--- config.mk ---
export PLATFORM = ihp-sg13g2
export DESIGN_NAME = sf_tester_region_sequencer
export DESIGN_NICKNAME = d
export VERILOG_FILES = /design/src/rtl/sf_tester_region_sequencer.sv
export SDC_FILE = /design/constraint.sdc
export NUM_CORES = 1
export LEC_CHECK = 0
export BUFFER_PORTS_ARGS = -buffer_cell sg13g2_buf_2
export CORE_MARGIN = 24
export CORE_UTILIZATION = 35
export DETAILED_ROUTE_END_ITERATION = 8
export PLACE_DENSITY = 0.53
export REMOVE_ABC_BUFFERS = 1
export SYNTH_ARGS = -nofsm -noshare
export SYNTH_HDL_FRONTEND = slang
export SYNTH_SLANG_ARGS = --single-unit
--- constraint.sdc ---
create_clock -name i_clk_40mhz -period 2.1 [get_ports i_clk_40mhz]
set_input_delay 0.21 -clock i_clk_40mhz [delete_from_list [all_inputs] [get_ports i_clk_40mhz]]
set_output_delay 0.21 -clock i_clk_40mhz [all_outputs]
set_load 0.02 [all_outputs]
--- src/rtl/sf_tester_region_sequencer.sv ---
// sf_tester_region_sequencer: runs one erase / program / read-compare pass over a flash region.
// Ports: i_go/i_start_addr/i_pat_* start a pass; o_cmd_*/i_cmd_ready/i_cmd_done drive the flash
// command controller; i_tx_req/o_tx_data supply program bytes; i_rx_valid/i_rx_data return read
// bytes; o_busy/o_done/o_phase/o_err_count report progress and mismatches.
module sf_tester_region_sequencer #(
    parameter int PARM_SUBSECTOR_CNT  = 256,
    parameter int PARM_PAGE_CNT       = 4096,
    parameter int PARM_SUBSECTOR_INCR = 4096,
    parameter int PARM_PAGE_INCR      = 256,
    parameter int PARM_PAGE_BYTES     = 256
) (
    input  logic        i_clk_40mhz,
    input  logic        i_rstn_40mhz,
    input  logic        i_go,
    input  logic [31:0] i_start_addr,
    input  logic [7:0]  i_pat_start,
    input  logic [7:0]  i_pat_incr,
    output logic        o_busy,
    output logic        o_done,
    output logic [1:0]  o_phase,
    output logic [31:0] o_err_count,
    output logic        o_cmd_valid,
    output logic [1:0]  o_cmd_op,
    output logic [31:0] o_cmd_addr,
    output logic [8:0]  o_cmd_len,
    input  logic        i_cmd_ready,
    input  logic        i_cmd_done,
    input  logic        i_tx_req,
    output logic [7:0]  o_tx_data,
    input  logic        i_rx_valid,
    input  logic [7:0]  i_rx_data
);
    localparam logic [2:0] S_IDLE     = 3'd0;
    localparam logic [2:0] S_ER_ISSUE = 3'd1;
    localparam logic [2:0] S_ER_WAIT  = 3'd2;
    localparam logic [2:0] S_PG_ISSUE = 3'd3;
    localparam logic [2:0] S_PG_WAIT  = 3'd4;
    localparam logic [2:0] S_RD_ISSUE = 3'd5;
    localparam logic [2:0] S_RD_WAIT  = 3'd6;
    localparam logic [2:0] S_DONE     = 3'd7;
    logic [2:0]  state_q, state_d;
    logic [31:0] base_q, base_d, k_q, k_d, p_q, p_d, err_q, err_d;
    logic [7:0]  pat_q, pat_d, pat_start_q, pat_start_d, pat_incr_q, pat_incr_d;
    logic        is_er, is_pg, is_rd;
    assign is_er       = state_q == S_ER_ISSUE || state_q == S_ER_WAIT;
    assign is_pg       = state_q == S_PG_ISSUE || state_q == S_PG_WAIT;
    assign is_rd       = state_q == S_RD_ISSUE || state_q == S_RD_WAIT;
    assign o_busy      = state_q != S_IDLE;
    assign o_done      = state_q == S_DONE;
    assign o_phase     = is_er ? 2'd1 : is_pg ? 2'd2 : is_rd ? 2'd3 : 2'd0;
    assign o_cmd_valid = state_q == S_ER_ISSUE || state_q == S_PG_ISSUE || state_q == S_RD_ISSUE;
    // op encoding coincides with the phase encoding
    assign o_cmd_op    = o_cmd_valid ? o_phase : 2'd0;
    assign o_cmd_addr  = !o_cmd_valid ? 32'd0 :
                         is_er ? base_q + k_q * 32'(PARM_SUBSECTOR_INCR) :
                                 base_q + p_q * 32'(PARM_PAGE_INCR);
    assign o_cmd_len   = (o_cmd_valid && !is_er) ? 9'(PARM_PAGE_BYTES) : 9'd0;
    assign o_err_count = err_q;
    assign o_tx_data   = pat_q;
    always_comb begin
        state_d     = state_q;
        base_d      = base_q;
        k_d         = k_q;
        p_d         = p_q;
        err_d       = err_q;
        pat_d       = pat_q;
        pat_start_d = pat_start_q;
        pat_incr_d  = pat_incr_q;
        case (state_q)
            S_IDLE: if (i_go) begin
                state_d     = S_ER_ISSUE;
                base_d      = i_start_addr;
                pat_start_d = i_pat_start;
                pat_incr_d  = i_pat_incr;
                err_d       = 32'd0;
                k_d         = 32'd0;
                p_d         = 32'd0;
            end
            S_ER_ISSUE: if (i_cmd_ready) state_d = S_ER_WAIT;
            S_ER_WAIT: if (i_cmd_done) begin
                k_d = k_q + 32'd1;
                if (k_d == 32'(PARM_SUBSECTOR_CNT)) begin
                    state_d = S_PG_ISSUE;
                    pat_d   = pat_start_q;
                    p_d     = 32'd0;
                end else state_d = S_ER_ISSUE;
            end
            S_PG_ISSUE: if (i_cmd_ready) state_d = S_PG_WAIT;
            S_PG_WAIT: begin
                if (i_tx_req) pat_d = pat_q + pat_incr_q;
                if (i_cmd_done) begin
                    p_d = p_q + 32'd1;
                    if (p_d == 32'(PARM_PAGE_CNT)) begin
                        state_d = S_RD_ISSUE;
                        pat_d   = pat_start_q;
                        p_d     = 32'd0;
                    end else state_d = S_PG_ISSUE;
                end
            end
            S_RD_ISSUE: if (i_cmd_ready) state_d = S_RD_WAIT;
            S_RD_WAIT: begin
                // the byte of a same-cycle rx/done pair is compared before the state moves on
                if (i_rx_valid) begin
                    if (i_rx_data != pat_q && err_q != 32'hFFFF_FFFF) err_d = err_q + 32'd1;
                    pat_d = pat_q + pat_incr_q;
                end
                if (i_cmd_done) begin
                    p_d     = p_q + 32'd1;
                    state_d = (p_d == 32'(PARM_PAGE_CNT)) ? S_DONE : S_RD_ISSUE;
                end
            end
            default: state_d = S_IDLE;
        endcase
    end
    always_ff @(posedge i_clk_40mhz or negedge i_rstn_40mhz) begin
        if (!i_rstn_40mhz) begin
            state_q     <= S_IDLE;
            base_q      <= '0;
            k_q         <= '0;
            p_q         <= '0;
            err_q       <= '0;
            pat_q       <= '0;
            pat_start_q <= '0;
            pat_incr_q  <= '0;
        end else begin
            state_q     <= state_d;
            base_q      <= base_d;
            k_q         <= k_d;
            p_q         <= p_d;
            err_q       <= err_d;
            pat_q       <= pat_d;
            pat_start_q <= pat_start_d;
            pat_incr_q  <= pat_incr_d;
        end
    end
endmodule

==> impl_results.md, run 1 <==
- Die height: 282.6 um
- Combinational share of power: 0.354
- Num CTS Buffers: 49
- Most used cell, CP: a221oi_1
- Compound-Gate Fraction of Synth Area: 0.1466
- Nets: 1782
- Root Buffer: buf_8
- Avg Synthesized Cell Area: 14.27 um2
- Critical Path, Cell by Cell: a21o_1 > a221oi_1 > or4_1 > a21oi_2 > a221oi_1 > a221oi_1 > buf_2 > o21ai_1 > buf_2 > xor2_1 > nand2_1 > o21ai_1 > mux2_1 > buf_8
- CTS tree: done
- Design internal power: 9.192 mW
- Critical Path RT: 1.89 ns
- VDD IR max: 64480 uV
- Simple-gate share of the synthesized area: 0.2412
- Via Count: 10050
- N_diodes: 0
- Dominant cells by area after synthesis: dfrbpq_1 (39%), o21ai_1 (7.3%), nor2_1 (6.7%)
- Fillers: 3361
- Crit path kind: reg2out
- Leakage: 1999 nW
- Rows: 61
- RSZ-0062 raised after global routing: true
- Slew Limit Fails: 0
- Max-fanout violation count: 1
- Core ar.: 0.05401 mm2
- Synth top area share: 0.3941
- Routed wl Metal3: 20.96 mm
- H-tree Lvls: 5
- Sw Ratio: 0.3067
- Hpwl dp: 35.21 mm
- Critical path launch point: k_q[0]$_DFFE_PN0P_
- Outcome: finished, violations left
- Final hold viol count: 0
- Area of the mapped netlist: 0.01927 mm2
- Vias per inst: 5.839
- Clock Power Share: 0.250
- Worst Skew: 0.005684 ns
- Hold Crit Class: in2reg
- Port Buffers: 142
- Final worst path period share: 1.186
- Initial DRC Count: 521
- Gr ovfl total: 0
- Setup WS pre-CTS: -0.1293 ns
- Num ports: 151
- WL Metal2: 23.60 mm
- Final wirelength: 45.69 mm
- Failing checks: max-fanout violations, negative setup slack
- Worst Path Max Fanout: 4
- Count of cell types in the netlist: 35
- Worst Reg2Reg Path Length in Cells: 16
- Cells after synthesis: 1350
- Startpoint Class: flip-flop
- Fraction of final layout cells with drive strength greater than 1: 0.1864
- Crit end category: output pin
- Initial Utilization: 0.3568
- Post-synth top area cell: dfrbpq_1
- R2r endpoint: p_q[6]$_DFFE_PN0P_
- Vias in the first global route: 10290
- Router iterations before antenna repair: 5
- Drt drc: 0
- Sequential share of power: 0.395
- Crit path DAT: 2.28 ns
- Max Cap Viol: 0
- F_max: 0.4015 GHz
- Area grow syn2layout: 25.04%
- Setup TNS: -4.359 ns
- Wire length on Metal4: 1.126 mm
- Worst path max stage delay: 0.22 ns
- First-pass GRT wire length: 69.53 mm
- Psw: 4.067 mW
- CTS Sinks: 155
- FF+latch count, synth: 155
- Reg2reg setup slack: 0.05 ns
- Largest family of logic cells by synthesized area: simple AND/OR/NAND/NOR gates
- Die ar.: 0.07988 mm2
- Post-route ant nets: 0
- Final setup violation count: 17
- Multiplexer area fraction after synthesis: 0.04614
- Worst Setup EP: o_cmd_addr[29]
- Max-slew headroom: 0.8355
- Clock Latency Late Sink: 0.37 ns
- XOR/XNOR Fraction of Synth Area: 0.09492
- Yosys warnings: 1
- Die W: 282.6 um
- Clock transition at path regs: 0.03 ns
- GRT Total Usage: 0.07339
- Slowest cell on crit path: mux2_1
- Final worst setup slack: -0.3906 ns
- Routed WL per cell: 26.53 um
- Sequential share of the synthesized area: 0.3941
- Largest net degree at the start of global routing: 17
- Maximum buffer depth of the clock tree: 3
- Initial antenna violation count: 0
- Ys flop type: dfrbpq_1
- Pwr/cell area: 550.4 mW/mm2
- Tapcells: 0
- Final Non-Filler Cells: 1722
- Critical R2R Launch: k_q[5]$_DFFE_PN0P_
- Gpl congestion: 0.5397
- Inst Count DP: 1592
- Min Tclk post-route: 2.491 ns
- Least-Margin Pin Slew: 0.4124 ns
- Post-route core utilization: 0.4461
[metal layers]
layer	global-route usage	part of all wire	vias to the layer above
Metal1	-	-	5403
Metal2	0.1737	0.52	4478
Metal3	0.1231	0.46	173
Metal4	0.001703	0.025	0
Metal5	0	0	-
[metrics by stage]
stage,hold slack (ns),area [um2],power (mW)
floorplan,0.2791,18080,7.798
finish,0.02000,24090,13.26
detailed placement,0.2944,21230,9.592
global placement,0.2959,21230,9.540
CTS,0.002378,23420,13.10
global route,0.0009653,24090,14.03
[power groups by stage]
stage          Clock [mW]  Combinational (mW)  Sequential [mW]
2_1_floorplan           0                2.47             5.33
3_3_place_gp            0                4.30             5.24
3_5_place_dp            0                4.34             5.25
4_1_cts              3.36                4.50             5.24
5_1_grt              3.50                5.21             5.31
6_report             3.32                4.70             5.24
[synth_stat cells (5+ instances only)]
cell      number
a21o_1        22
a21oi_1       77
a221oi_1      18
a22oi_1       13
and2_1        38
and3_1        11
and4_1         8
buf_1        120
buf_2         13
buf_8          7
dfrbpq_1     155
inv_1         43
mux2_1        49
nand2_1      124
nand2b_1      18
nand3_1       54
nand3b_1       6
nand4_1       23
nor2_1       178
nor2b_1        8
nor3_1        29
nor4_1        20
o21ai_1      156
or2_1         15
or4_1          5
xnor2_1       69
xor2_1        57
[critical path: cells and delay by family, from the launching register on]
| kind | cells | cell delay, ns |
|---|---|---|
| muxes | 1 | 0.22 |
| and+or+nand+nor | 2 | 0.26 |
| DFF | 1 | 0.19 |
| AOI/OAI and AO/OA | 7 | 0.83 |
| xor gates and xnor gates | 1 | 0.10 |
| buffers and inverters | 3 | 0.32 |
[kinds of logic after synthesis]
kind of cell,Yosys count
AOI/OAI and AO/OA,288
xor gates and xnor gates,126
buffers and inverters,187
DFF,155
muxes,49
other,1
and+or+nand+nor,544
[worst min path at each step]
stage	start	to	slack [ns]	cells past startpoint
floorplan	pat_start_q[5]$_DFFE_PN0P_	pat_start_q[5]$_DFFE_PN0P_	0.28	2
CTS	i_start_addr[1]	base_q[1]$_DFFE_PN0P_	0.002	2
finish	i_start_addr[10]	base_q[10]$_DFFE_PN0P_	0.02	3
global placement	o_err_count[15]$_DFFE_PN0P_	o_err_count[15]$_DFFE_PN0P_	0.30	2
detailed placement	o_err_count[15]$_DFFE_PN0P_	o_err_count[15]$_DFFE_PN0P_	0.29	2
global route	i_pat_start[4]	pat_start_q[4]$_DFFE_PN0P_	0.001	2
[timing repair]
item / 4_1_cts / 5_1_grt
setup endpoints to repair: 23 / 73
pin swaps: 41 / 79
setup buffers: 32 / 39
resized for setup: 33 / 77
hold buffers: 20 / 0
hold endpoints to repair: 20 / 0
[placed cells by master (no fill, tap or decap), types with 14 or more instances in the layout]
cell type	count
buf_1	228
buf_2	181
nor2_1	169
o21ai_1	156
dfrbpq_1	144
nand2_1	120
xnor2_1	69
a21oi_1	59
xor2_1	57
nand3_1	54
buf_8	50
mux2_1	49
inv_1	47
and2_1	37
nor3_1	23
nand4_1	23
a21oi_2	20
a21o_1	20
dlygate4sd3_1	20
a221oi_1	18
nand2b_1	18
buf_16	18
nor4_1	16
or2_1	14
[final cells by class]
type,count,area (um2),share of cell area
multi-input combinational,1007,10430,0.4331
sequential,155,7613,0.3160
timing repair buffer,455,4217,0.1750
clock buffer,49,1504,0.06243
inverter,43,239.5,0.009941
tie,8,58.06,0.002410
clock inverter,5,27.22,0.001130
[sequential cells by signal, indices dropped and copies added, names as in the netlist]
name	cells
o_tx_data	8
base_q	32
o_err_count	32
state_q	3
k_q	32
pat_incr_q	8
p_q	32
pat_start_q	8
Note: power is estimated with default switching activity, not from simulation.
==> inputs of run 2 (changes only) <==
--- a/config.mk
+++ b/config.mk
@@ -11,6 +11,7 @@
 export DETAILED_ROUTE_END_ITERATION = 8
 export PLACE_DENSITY = 0.53
 export REMOVE_ABC_BUFFERS = 1
+export SETUP_SLACK_MARGIN = 0.5
 export SYNTH_ARGS = -nofsm -noshare
 export SYNTH_HDL_FRONTEND = slang
 export SYNTH_SLANG_ARGS = --single-unit
==> run 2 against run 1 <==
Against the previous run:
- the run still ends with max-fanout violations, negative setup slack unresolved
- power increased by 3.1%
- count of clock-buffer cells in the layout unchanged
- cell area increased by 4.7%
- combinational power increased by 8.7%
- critical path type unchanged
- critical endpoint is now o_cmd_addr[31]
- largest cell class unchanged
- largest power group unchanged
- highest routed layer is now Metal5
==> impl_results.md, run 2 (synthesized netlist as in run 1, its figures left out) <==
- Least-Margin Pin Slew: 0.4029 ns
- Slew Limit Fails: 0
- Initial Utilization: 0.3568
- Vias per inst: 5.783
- Final worst path period share: 1.201
- Inst Count DP: 1592
- Initial DRC Count: 575
- Worst Reg2Reg Path Length in Cells: 14
- Largest net degree at the start of global routing: 17
- Startpoint Class: flip-flop
- Router iterations before antenna repair: 5
- First-pass GRT wire length: 71.34 mm
- Setup TNS: -4.616 ns
- Core ar.: 0.05401 mm2
- Crit path kind: reg2out
- Most frequent cells in the layout: buf_1 (249), buf_2 (212), nor2_1 (157)
- Tapcells: 0
- Vias in the first global route: 10550
- Setup WS pre-CTS: -0.1293 ns
- Leakage: 1952 nW
- Drt drc: 0
- Crit path DAT: 2.31 ns
- Routed WL per cell: 26.13 um
- Min Tclk post-route: 2.523 ns
- Gpl congestion: 0.5397
- Dpl cell area: 0.02123 mm2
- Initial antenna violation count: 0
- F_max: 0.3964 GHz
- Most used cell, CP: buf_2
- Clock Latency Late Sink: 0.37 ns
- Die height: 282.6 um
- Hpwl dp: 35.21 mm
- Max-slew headroom: 0.8393
- Fraction of final layout cells with drive strength greater than 1: 0.2423
- Critical Path RT: 1.89 ns
- Outcome: finished, violations left
- Design internal power: 9.480 mW
- Post-route core utilization: 0.4671
- Critical Path, Cell by Cell: buf_2 > nand2_1 > o21ai_1 > a221oi_1 > buf_2 > buf_2 > a21oi_2 > a221oi_1 > a221oi_1 > buf_2 > o21ai_1 > buf_2 > buf_2 > buf_1 > nand4_1 > nand2_1 > nand3_1 > buf_4
- Crit end category: output pin
- Worst Path Max Fanout: 3
- Failing checks: max-fanout violations, negative setup slack
- Clock transition at path regs: 0.03 ns
- Fillers: 3289
- Worst path max stage delay: 0.18 ns
- Maximum buffer depth of the clock tree: 3
- Area grow syn2layout: 30.94%
- GRT Total Usage: 0.07532
- Die ar.: 0.07988 mm2
- Hold path cells: 3
- Cell count along the critical path: 18
- Most common cell after layout, fill and taps aside: buf_1
- CTS Sinks: 155
- Root Buffer: buf_8
- Via Count: 10380
- Multi-input gate area: 0.01064 mm2
- Final worst setup slack: -0.4226 ns
- Buf+Inv Stages, Crit Path: 8
- Gr ovfl total: 0
- H-tree Lvls: 5
- Final wirelength: 46.90 mm
- Final instance area: 0.02523 mm2
- Psw: 4.184 mW
- Combinational share of power: 0.374
- Nets: 1855
- N_diodes: 0
- Max Cap Viol: 0
- Port Buffers: 142
- RSZ-0062 raised after global routing: true
- Num ports: 151
- Critical path's top delay family: buffers and inverters
- Die W: 282.6 um
- Hold Crit Class: in2reg
- Clock Power Share: 0.243
- Slowest cell on crit path: dfrbpq_1
- Sw Ratio: 0.3061
- VDD IR max: 51160 uV
- Num CTS Buffers: 49
- Pwr/cell area: 541.6 mW/mm2
- Register area: 0.007637 mm2
- Post-route ant nets: 0
- Max-fanout violation count: 1
- Rows: 61
- Final Non-Filler Cells: 1795
- Final hold viol count: 0
- Worst Skew: 0.004972 ns
- CTS tree: done
- Sequential share of power: 0.383
- Final setup violation count: 17
## run 2: cell types whose count changed in the layout (fill, tap and decap cells not counted), moves of 13 or more
cell and delta:
dfrbpq_2 +13, buf_8 +18, dfrbpq_1 -13, nand2_1 -15, nand2_2 +15, buf_1 +21, buf_2 +31
## run 2: layout make-up
type	count	share of cell area
Inverter	43	0.009708
Multi-Input combinational cell	1007	0.4218
Clock buffer	49	0.05961
Tie cell	8	0.002301
Sequential cell	155	0.3027
Timing Repair Buffer	528	0.2029
Clock inverter	5	0.001079
## run 2: per-stage QoR
step	hold WS, ns	total power [mW]
after global placement	0.2959	9.540
after CTS	0.002350	13.54
after floorplan	0.2791	7.798
final	0.01934	13.67
after detailed placement	0.2944	9.592
after global routing	0.0009215	14.42
## run 2: worst min-delay path, delay by kind of cell
| kind | cells | cell delay, ns |
|---|---|---|
| buf+inv | 1 | 0.06 |
| compound gates | 1 | 0.05 |
| simple gates | 1 | 0.03 |
## run 2: routing by layer
layer | GRT usage | share of wire | vias up | wire length, um
Metal1 | - | - | 5551 | -
Metal2 | 0.1803 | 0.52 | 4628 | 24490
Metal3 | 0.1248 | 0.45 | 199 | 21270
Metal4 | 0.001597 | 0.024 | 2 | 1131
Metal5 | 0 | 0.00011 | - | 5
## run 2: worst paths after layout
| path | from | to | slack, ns |
|---|---|---|---|
| min in group asynchronous | i_rstn_40mhz | o_err_count[6]$_DFFE_PN0P_ | 0.24 |
| worst min register to register | o_err_count[15]$_DFFE_PN0P_ | o_err_count[15]$_DFFE_PN0P_ | 0.30 |
| worst max-delay path | base_q[17]$_DFFE_PN0P_ | o_cmd_addr[31] | -0.42 |
| worst max register to register | p_q[5]$_DFFE_PN0P_ | p_q[12]$_DFFE_PN0P_ | 0.12 |
| max in group asynchronous | i_rstn_40mhz | p_q[0]$_DFFE_PN0P_ | 1.31 |
| worst min-delay path | i_start_addr[10] | base_q[10]$_DFFE_PN0P_ | 0.02 |
## run 2: power groups by stage
stage | sequential [mW] | clock [mW] | combinational (mW)
final | 5.23 | 3.32 | 5.11
after global routing | 5.30 | 3.50 | 5.61
after CTS | 5.24 | 3.36 | 4.94
after detailed placement | 5.25 | 0 | 4.34
after global placement | 5.24 | 0 | 4.30
after floorplan | 5.33 | 0 | 2.47
## run 2: repair_timing
item	4_1_cts	5_1_grt
hold buffers	20	0
setup buffers	95	34
gates resized for setup	180	67
pin swaps	128	62
endpoints found under the setup margin	127	149
hold endpoints to repair	20	0
==> inputs of run 3 (changes only) <==
--- a/config.mk
+++ b/config.mk
@@ -6,10 +6,13 @@
 export NUM_CORES = 1
 export LEC_CHECK = 0
 export BUFFER_PORTS_ARGS = -buffer_cell sg13g2_buf_2
+export CELL_PAD_IN_SITES_DETAIL_PLACEMENT = 1
+export CELL_PAD_IN_SITES_GLOBAL_PLACEMENT = 1
 export CORE_MARGIN = 24
 export CORE_UTILIZATION = 35
 export DETAILED_ROUTE_END_ITERATION = 8
-export PLACE_DENSITY = 0.53
+export GPL_ROUTABILITY_DRIVEN = 1
+export PLACE_DENSITY = 0.63
 export REMOVE_ABC_BUFFERS = 1
 export SETUP_SLACK_MARGIN = 0.5
 export SYNTH_ARGS = -nofsm -noshare
==> constraint.sdc (replaced) <==
create_clock -name i_clk_40mhz -period 3.15 [get_ports i_clk_40mhz]
set_input_delay 0.315 -clock i_clk_40mhz [delete_from_list [all_inputs] [get_ports i_clk_40mhz]]
set_output_delay 0.315 -clock i_clk_40mhz [all_outputs]
set_load 0.02 [all_outputs]
==> run 3 against run 2 <==
Against the previous run:
- the flow finishes with violations (max-fanout violations)
- register-to-register slack better by 0.57 ns
- sequential cell count stayed put
- critical path depth decreased by 3
- global-route usage is 0.061 points lower
- sequential power decreased by 32%
- largest cell class unchanged
- largest power group unchanged
==> impl_results.md, run 3 (synthesized netlist as in run 1, its figures left out) <==
- Initial Utilization: 0.3568
- VDD IR max: 11390 uV
- Initial antenna violation count: 0
- Gpl congestion: 0.5380
- Max-slew headroom: 0.7966
- Hpwl dp: 35.64 mm
- Max-fanout violation count: 1
- Clock Latency Late Sink: 0.38 ns
- Leakage: 1955 nW
- GR Layer Usage Metal3: 0.1240
- Critical Path, Cell by Cell: buf_2 > a21oi_1 > a21oi_2 > nand2b_1 > a221oi_1 > o21ai_1 > a221oi_1 > buf_2 > o21ai_1 > nor2b_2 > buf_1 > xor2_1 > o21ai_1 > mux2_2 > buf_8
- Gr ovfl total: 0
- Die ar.: 0.07988 mm2
- Worst path max stage delay: 0.23 ns
- Slew Limit Fails: 0
- Post-route core utilization: 0.4130
- Vias per inst: 6.215
- Final setup violation count: 0
- Final worst path period share: 0.8523
- Pwr/cell area: 381.9 mW/mm2
- Die height: 282.6 um
- Most common cell after layout, fill and taps aside: nor2_1
- Largest net degree at the start of global routing: 17
- Slowest cell on crit path: mux2_2
- Fraction of final layout cells with drive strength greater than 1: 0.1654
- WHS: 0.09912 ns
- Worst Path Max Fanout: 8
- Tapcells: 0
- Port Buffers: 142
- GRT busiest layer: Metal2
- Final Non-Filler Cells: 1572
- Rows: 61
- Area grow syn2layout: 15.76%
- Inst Count DP: 1466
- Most used cell, CP: o21ai_1
- Via Count: 9770
- Hold path cells: 3
- Root Buffer: buf_8
- Critical R2R Launch: k_q[5]$_DFFE_PN0P_
- Setup WS pre-CTS: 0.5019 ns
- CTS tree: done
- Critical path launch point: base_q[17]$_DFFE_PN0P_
- Num ports: 151
- Grt Metal4 use: 0.0009050
- Router iterations before antenna repair: 4
- Grt Metal2 use: 0.1792
- Critical Path RT: 2.83 ns
- Crit path kind: reg2out
- Buf+Inv Stages, Crit Path: 4
- Least-Margin Pin Slew: 0.5099 ns
- Routed WL per cell: 29.64 um
- Num CTS Buffers: 49
- Failing checks: max-fanout violations
- N_diodes: 0
- Drt drc: 0
- Final hold viol count: 0
- Pwr Total: 8.518 mW
- Dpl cell area: 0.02018 mm2
- Hold Crit Class: in2reg
- Startpoint Class: flip-flop
- F_max: 0.3725 GHz
- Core ar.: 0.05401 mm2
- Max Cap Viol: 0
- Worst Hold Launch: i_pat_incr[3]
- Clock transition at path regs: 0.03 ns
- Vias in the first global route: 10220
- Initial DRC Count: 469
- Worst Skew: 0.01479 ns
- Crit end category: output pin
- Final wirelength: 46.60 mm
- GRT Total Usage: 0.07470
- Most frequent cells in the layout: nor2_1 (173), buf_2 (164), o21ai_1 (156)
- Post-route ant nets: 0
- Final worst setup slack: 0.4654 ns
- Crit path DAT: 2.37 ns
- Nets: 1632
- Worst Reg2Reg Path Length in Cells: 17
- Setup TNS: 0 ns
- H-tree Lvls: 5
- CTS Sinks: 155
- First-pass GRT wire length: 71.33 mm
- Fillers: 3884
- RSZ-0062 raised after global routing: true
- Die W: 282.6 um
- Cell count along the critical path: 15
- Min Tclk post-route: 2.685 ns
- Outcome: finished, violations left
- Critical path's top delay family: compound AO/OA/AOI/OAI gates
- Final instance area: 0.02231 mm2
- Maximum buffer depth of the clock tree: 3
[run 3: worst paths after layout]
path / end / slack, ns
min in group asynchronous: k_q[19]$_DFFE_PN0P_ / 0.30
hold reg to reg: o_err_count[15]$_DFFE_PN0P_ / 0.31
setup reg to reg: p_q[22]$_DFFE_PN0P_ / 0.69
setup / recovery: o_cmd_addr[29] / 0.47
max in group asynchronous: k_q[5]$_DFFE_PN0P_ / 2.05
hold / removal: pat_incr_q[3]$_DFFE_PN0P_ / 0.1
[run 3: cell type report]
class,count,area (um2),area share
Multi-Input combinational cell,1007,10270,0.4603
Clock buffer,49,1504,0.06743
Timing Repair Buffer,305,2591,0.1162
Clock inverter,5,27.22,0.001220
Inverter,43,234.1,0.01049
Tie cell,8,58.06,0.002603
Sequential cell,155,7624,0.3418
[run 3: timing repair]
item / 4_1_cts / 5_1_grt
endpoints found under the setup margin: 12 / 39
pin swaps: 24 / 23
hold endpoints to repair: 0 / 0
hold buffers: 0 / 0
setup buffers: 32 / 20
resized for setup: 27 / 24
[run 3: worst reg2reg max path: stages, from the launching register on]
cell      delay, ns
dfrbpq_2       0.19
buf_1          0.09
buf_2          0.12
nand4_1        0.11
buf_2          0.12
nor4_2         0.13
buf_2          0.14
and4_1         0.23
nand4_1        0.16
o21ai_1        0.06
nor2b_2        0.20
a21o_1         0.16
a21oi_2        0.08
buf_2          0.14
buf_1          0.10
buf_1          0.13
o21ai_1        0.13
o21ai_1        0.06
[run 3: power by group]
group	total (mW)	switching [mW]	internal, mW
Sequential	3.58	0.342	3.24
Clock	2.24	0.727	1.51
Combinational	2.70	1.57	1.13
Total	8.52	2.64	5.87
[run 3: routing by layer]
metal / vias to the layer above / part of all wire / wire length [um]
Metal1: 5098 / - / -
Metal2: 4575 / 0.52 / 24300
Metal3: 97 / 0.46 / 21500
Metal4: 0 / 0.017 / 794
Metal5: - / 0 / 0
